--- config.mk ---
export PLATFORM = asap7
export DESIGN_NAME = rotation_result_collector
export DESIGN_NICKNAME = d
export VERILOG_FILES = /design/src/rtl/rot_pkg.sv /design/src/rtl/rot_entry_fifo.sv /design/src/rtl/rotation_result_collector.sv
export SDC_FILE = /design/constraint.sdc
export NUM_CORES = 1
export LEC_CHECK = 0
export ABC_AREA = 1
export BUFFER_PORTS_ARGS = -buffer_cell BUFx3_ASAP7_75t_R
export CAP_MARGIN = 25
export CORE_MARGIN = 1.2
export CORE_UTILIZATION = 32
export CORNER = BC
export CTS_BUF_LIST = BUFx4_ASAP7_75t_R BUFx8_ASAP7_75t_R BUFx16f_ASAP7_75t_R
export CTS_CLUSTER_SIZE = 20
export DETAILED_ROUTE_END_ITERATION = 8
export PLACE_DENSITY = 0.49
export SLEW_MARGIN = 5
export SYNTH_ARGS = -nofsm -noshare
export SYNTH_HDL_FRONTEND = slang
export SYNTH_SLANG_ARGS = --single-unit
--- constraint.sdc ---
# times in ps, capacitances in fF
create_clock -name clk -period 422 [get_ports clk]
set_clock_uncertainty 20 [all_clocks]
set_input_delay 42.2 -clock clk [delete_from_list [all_inputs] [get_ports clk]]
set_output_delay 42.2 -clock clk [all_outputs]
set_load 2 [all_outputs]
--- src/rtl/rot_pkg.sv ---
// Shared types and helpers for the rotation result collector.
// Provides the float word width, the packed quaternion entry type,
// the word-select constants (positions in w,x,y,z order) and a word
// selection helper used by the output serialiser.
package rot_pkg;

  localparam int FLOAT_W = 32;

  typedef struct packed {
    logic [FLOAT_W-1:0] w;
    logic [FLOAT_W-1:0] x;
    logic [FLOAT_W-1:0] y;
    logic [FLOAT_W-1:0] z;
  } quat_t;

  localparam logic [1:0] IDX_W = 2'd0;
  localparam logic [1:0] IDX_X = 2'd1;
  localparam logic [1:0] IDX_Y = 2'd2;
  localparam logic [1:0] IDX_Z = 2'd3;

  // Pick one component of an entry by its position in w,x,y,z order.
  function automatic logic [FLOAT_W-1:0] quat_word(input quat_t q, input logic [1:0] sel);
    case (sel)
      IDX_W:   return q.w;
      IDX_X:   return q.x;
      IDX_Y:   return q.y;
      IDX_Z:   return q.z;
      default: return q.x;
    endcase
  endfunction

endpackage

--- src/rtl/rot_entry_fifo.sv ---
// Synchronous FIFO of quaternion entries.
// Ports:
//   clk, resetn   : clock, synchronous active-low reset
//   i_push/i_data : push request and entry
//   i_pop         : pop the head (ignored when empty)
//   o_accept      : push actually taken (not full, or a pop frees a slot)
//   o_head_nxt    : entry that will be at the head after this cycle
//   o_empty_nxt   : FIFO will be empty after this cycle
//   o_level       : entries currently held
module rot_entry_fifo
  import rot_pkg::*;
#(
  parameter int DEPTH = 8
) (
  input  logic                     clk,
  input  logic                     resetn,
  input  logic                     i_push,
  input  quat_t                    i_data,
  input  logic                     i_pop,
  output logic                     o_accept,
  output quat_t                    o_head_nxt,
  output logic                     o_empty_nxt,
  output logic [$clog2(DEPTH):0]   o_level
);

  localparam int AW = $clog2(DEPTH);
  localparam int PW = AW + 1;

  quat_t           r_mem [DEPTH];
  logic [PW-1:0]   r_wr_ptr;
  logic [PW-1:0]   r_rd_ptr;

  logic            w_full;
  logic            w_empty;
  logic            w_pop_ok;
  logic [PW-1:0]   w_level;
  logic [PW-1:0]   w_remain;
  logic [PW-1:0]   w_level_nxt;
  logic [PW-1:0]   w_rd_ptr_nxt;

  // Wrap bit distinguishes full from empty when the low bits match.
  assign w_full       = (r_wr_ptr[AW] != r_rd_ptr[AW]) && (r_wr_ptr[AW-1:0] == r_rd_ptr[AW-1:0]);
  assign w_empty      = (r_wr_ptr == r_rd_ptr);
  assign w_pop_ok     = i_pop & ~w_empty;
  // A pop in the same cycle frees the slot the push needs.
  assign o_accept     = i_push & (~w_full | w_pop_ok);
  assign w_level      = r_wr_ptr - r_rd_ptr;
  assign w_remain     = w_level - PW'(w_pop_ok);
  assign w_level_nxt  = w_remain + PW'(o_accept);
  assign w_rd_ptr_nxt = r_rd_ptr + PW'(w_pop_ok);
  assign o_empty_nxt  = (w_level_nxt == '0);
  assign o_level      = w_level;
  // If nothing older survives this cycle, the incoming entry becomes head.
  assign o_head_nxt   = (w_remain == '0) ? i_data : r_mem[w_rd_ptr_nxt[AW-1:0]];

  // Pointer update
  always_ff @(posedge clk) begin
    if (!resetn) begin
      r_wr_ptr <= '0;
      r_rd_ptr <= '0;
    end else begin
      r_wr_ptr <= r_wr_ptr + PW'(o_accept);
      r_rd_ptr <= w_rd_ptr_nxt;
    end
  end

  // Entry storage write
  always_ff @(posedge clk) begin
    if (o_accept) begin
      r_mem[r_wr_ptr[AW-1:0]] <= i_data;
    end
  end

endmodule

--- src/rtl/rotation_result_collector.sv ---
// Collects rotated quaternions from the non-stallable rotation stage,
// buffers them and serialises each entry as 32-bit float words.
// Ports:
//   clk, resetn          : clock, synchronous active-low reset
//   in_w/x/y/z, in_valid : rotation result and its one-cycle strobe
//   m_data/m_valid/m_ready/m_last/m_index : output word stream
//   fifo_level           : entries held, including a partially sent head
//   overflow, drop_count : sticky drop flag and saturating drop counter
//   clear_overflow       : clears overflow and drop_count
module rotation_result_collector
  import rot_pkg::*;
#(
  parameter int DEPTH  = 8,
  parameter int KEEP_W = 0,
  parameter int CNT_W  = 16
) (
  input  logic                   clk,
  input  logic                   resetn,
  input  logic [FLOAT_W-1:0]     in_w,
  input  logic [FLOAT_W-1:0]     in_x,
  input  logic [FLOAT_W-1:0]     in_y,
  input  logic [FLOAT_W-1:0]     in_z,
  input  logic                   in_valid,
  output logic [FLOAT_W-1:0]     m_data,
  output logic                   m_valid,
  input  logic                   m_ready,
  output logic                   m_last,
  output logic [1:0]             m_index,
  output logic [$clog2(DEPTH):0] fifo_level,
  output logic                   overflow,
  output logic [CNT_W-1:0]       drop_count,
  input  logic                   clear_overflow
);

  localparam int         NW       = 3 + KEEP_W;
  localparam logic [1:0] LAST_IDX = 2'(NW - 1);
  // Without w the stream index 0 maps to x.
  localparam logic [1:0] SEL_OFS  = (KEEP_W != 0) ? 2'd0 : 2'd1;

  logic [FLOAT_W-1:0] r_m_data;
  logic               r_m_valid;
  logic               r_m_last;
  logic [1:0]         r_m_index;
  logic               r_overflow;
  logic [CNT_W-1:0]   r_drop_count;

  quat_t              w_in_quat;
  quat_t              w_head_nxt;
  logic               w_empty_nxt;
  logic               w_accept;
  logic               w_xfer;
  logic               w_pop;
  logic               w_drop;
  logic [1:0]         w_idx_nxt;

  assign w_in_quat = '{w: in_w, x: in_x, y: in_y, z: in_z};
  assign w_xfer    = r_m_valid & m_ready;
  assign w_pop     = w_xfer & r_m_last;
  assign w_drop    = in_valid & ~w_accept;

  rot_entry_fifo #(.DEPTH(DEPTH)) u_fifo (
    .clk         (clk),
    .resetn      (resetn),
    .i_push      (in_valid),
    .i_data      (w_in_quat),
    .i_pop       (w_pop),
    .o_accept    (w_accept),
    .o_head_nxt  (w_head_nxt),
    .o_empty_nxt (w_empty_nxt),
    .o_level     (fifo_level)
  );

  // Next word index within the head entry
  always_comb begin
    w_idx_nxt = r_m_index;
    if (w_pop) begin
      w_idx_nxt = 2'd0;
    end else if (w_xfer) begin
      w_idx_nxt = r_m_index + 2'd1;
    end else begin
      w_idx_nxt = r_m_index;
    end
  end

  // Registered stream outputs, computed from the post-cycle FIFO head
  always_ff @(posedge clk) begin
    if (!resetn) begin
      r_m_valid <= 1'b0;
      r_m_data  <= '0;
      r_m_last  <= 1'b0;
      r_m_index <= 2'd0;
    end else begin
      r_m_valid <= ~w_empty_nxt;
      r_m_data  <= w_empty_nxt ? '0 : quat_word(w_head_nxt, w_idx_nxt + SEL_OFS);
      r_m_last  <= ~w_empty_nxt & (w_idx_nxt == LAST_IDX);
      r_m_index <= w_empty_nxt ? 2'd0 : w_idx_nxt;
    end
  end

  // Overflow flag and saturating drop counter; a drop beats a clear
  always_ff @(posedge clk) begin
    if (!resetn) begin
      r_overflow   <= 1'b0;
      r_drop_count <= '0;
    end else if (w_drop) begin
      r_overflow   <= 1'b1;
      if (clear_overflow) begin
        r_drop_count <= CNT_W'(1);
      end else if (r_drop_count != '1) begin
        r_drop_count <= r_drop_count + CNT_W'(1);
      end else begin
        r_drop_count <= r_drop_count;
      end
    end else if (clear_overflow) begin
      r_overflow   <= 1'b0;
      r_drop_count <= '0;
    end else begin
      r_overflow   <= r_overflow;
      r_drop_count <= r_drop_count;
    end
  end

  assign m_data     = r_m_data;
  assign m_valid    = r_m_valid;
  assign m_last     = r_m_last;
  assign m_index    = r_m_index;
  assign overflow   = r_overflow;
  assign drop_count = r_drop_count;

endmodule

==> results.yml <==
status:
  status: "complete, no violations"
cts:
  clk_latency_ps: 75
  clock_sinks: 1085
  cts_resized: 0
  tritoncts: "built"
  clk_pin_slew_ps: 21
  clockBufferDepth: 3
  cts_root_buf: "BUFx16f"
  htree_levels: 3
  numCtsBuffers: 66
finish:
  final_util: 0.361
  fin_nets: 7067
  final_common_cell: "DFFHQNx1"
  area_growth_pct: 11.9
  final_layout_size_suffix_gt1_frac: 0.324
  antennaDiodeCount: 0
  final_cell_mix: "DFFHQNx1 (1085), AOI21x1 (935), NAND2x1 (921), OA21x2 (891), NOR2x1 (846)"
  finalNonFillerCells: 7527
pwr:
  vdd_drop_max_uv: 4360
  power_density_nw_per_um2: 12300
  p_leak_nw: 625
  power_mw: 11.3
setup_path:
  critPathLaunch: "u_fifo.r_wr_ptr[0]"
  crit_fanout: 37
  timing.rr.start: "u_fifo.r_wr_ptr[0]"
  startpoint_type: "flop"
  end_kind: "flop"
  crit_end: "m_data[17]"
  worstPathRequired_ps: 462
  cp_data_arrival_time_ps: 455
  reg2reg_setup_slack_ps: 7
  timing.rr.end: "m_data[17]"
  rr_worst_depth: 11
  critical_path_class: "flop to flop"
run:
  drv_cap: 0
floorplan:
  die_area_um2: 2820
  die_x_um: 53.1
  initial_core_util: 0.322
  die_y_um: 53.1
  rows: 187
  core_um2: 2560
  io_pins: 190
synth:
  syn_avg_cell_area_um2: 0.130
  synth_comb_area_leader: "compound AO/OA/AOI/OAI gates"
  yosysSeqAreaShare: 0.384
  ys_async_sr_fraction: 0
  synthFlopType: "DFFHQNx1"
  synth_cells: 6314
  synth_area_um2: 824
  ys_warn_count: 1
  synth.distinct_cells: 30
  yosys.area_share.simple: 0.195
  syn-num-nets: 6449
  synth-xor-area-share: 0.00292
  synth-compound-area-share: 0.352
  synth_fa_ha_area_frac: 0.000495
  synth_seq_cells: 1085
sta:
  min_period_over_period: 0.983
  rsz0062_at_grt: "false"
  worst_pin_slew_ps: 209
  finalSetupViolCount: 0
  slew_violations: 0
  fmax_mhz: 2410
  finalHoldViolations: 0
  max-slew-margin-rel: 0.348
  tns_ps: 0
  fin_crit_ps: 415
  worst_slack_ps: 7.15
grt:
  grt_pass1_wl_mm: 33.0
  first_global_vias: 51500
  grt_max_degree: 53
  track_usage: 0.0942
  gr-total-overflow: 0
routing:
  drt_pass1_iterations: 5
  drt-initial-drc-count: 669
  post-route-drc-count: 0
  postRouteAntennaNets: 0
  via_per_inst: 7.72
  wl_per_cell_um: 3.01
  vias: 58100
  routed_wl_mm: 22.6
place:
  hpwl_mm: 15.4
  pre_cts_ws_ps: 29.9
  place_inst: 6756
  portBuffers: 189
  gp_congestion: 0.557
min_path:
  hp-class: "input port to flop"
[logic make-up (layout without fill, tap and decap cells)]
group | after synthesis | count (layout)
AOI/OAI and AO/OA | 2636 | 2636
xor gates and xnor gates | 15 | 15
adders and majority gates | 2 | 2
buffers and inverters | 742 | 1392
DFF | 1085 | 1085
and+or+nand+nor | 1834 | 1834
[final cells by class]
type	instances	area (um2)
clock inverter	7	1.74
sequential	1085	316
tap	563	16.4
inverter	88	3.88
clock buffer	93	25.0
timing repair buffer	1204	104
multi-input combinational	4487	455
fill	12300	1640
[cells in the mapped netlist (3+ instances only)]
master,instances,area share
DFFHQNx1,1085,0.38
AOI21x1,935,0.13
NAND2x1,935,0.099
OA21x2,891,0.11
NOR2x1,848,0.090
OAI21x1,646,0.091
BUFx2,562,0.050
AO21x1,159,0.017
INVx1,88,0.0047
BUFx3,68,0.0072
AND2x2,21,0.0022
AND3x1,19,0.0020
XOR2x2,11,0.0021
BUFx4,7,0.00087
BUFx8,7,0.0015
BUFx4f,4,0.00057
BUFx5,4,0.00057
XNOR2x2,4,0.00078
OR4x1,3,0.00037
[routing by layer]
layer | up-vias | routed length [um] | global-route usage
M1 | 22100 | - | -
M5 | 0 | 332 | 0.0123
M4 | 242 | 1260 | 0.0151
M7 | - | 0 | 0
M2 | 33600 | 10400 | 0.244
M6 | 0 | 0 | 0
M3 | 2145 | 10700 | 0.185
[where the power goes]
| group | internal, mW | total (mW) | switching (mW) |
|---|---|---|---|
| clock | 1.67 | 3.17 | 1.50 |
| combinational | 1.43 | 2.56 | 1.12 |
| sequential | 5.02 | 5.59 | 0.575 |
[per-stage QoR]
stage               instance area [um2]  hold slack (ps)
floorplan                           824             22.2
finish                              922             16.3
global route                        922             10.1
detailed placement                  846             25.9
CTS                                 922           0.0148
global placement                    846             25.9
[registers in the layout (all words and copies together), names as in the netlist]
name,cells
drop_count,16
m_data,32
m_index,2
m_last,1
m_valid,1
overflow,1
u_fifo.r_mem,1024
u_fifo.r_rd_ptr,4
u_fifo.r_wr_ptr,4
[worst min path at each step]
stage	startpoint	endpoint	slack, ps	cells after the start
2_1_floorplan	resetn	drop_count[5]	22	1
5_1_grt	in_x[6]	u_fifo.r_mem[1][70]	10	6
4_1_cts	in_w[16]	u_fifo.r_mem[3][112]	0.01	6
3_3_place_gp	u_fifo.r_mem[5][127]	u_fifo.r_mem[5][127]	26	2
6_report	in_z[21]	u_fifo.r_mem[4][21]	16	5
3_5_place_dp	u_fifo.r_mem[4][64]	u_fifo.r_mem[4][64]	26	2
[critical path: stages, from the launching register on]
cell	delay (ps)
DFFHQNx1	54
XOR2x2	39
NOR2x2	13
AOI21x1	28
NAND3x1	24
XOR2x2	39
BUFx6f	24
AOI21x1	32
NOR2x1	15
AOI21x1	23
NOR2x1	16
AOI21x1	10
[timing repair]
action | 4_1_cts | 5_1_grt
endpoints found under the setup margin | 0 | 1
hold endpoints to repair | 1083 | 0
hold buffers | 669 | 0
setup buffers | 0 | 2
Note: power is estimated with default switching activity, not from simulation.
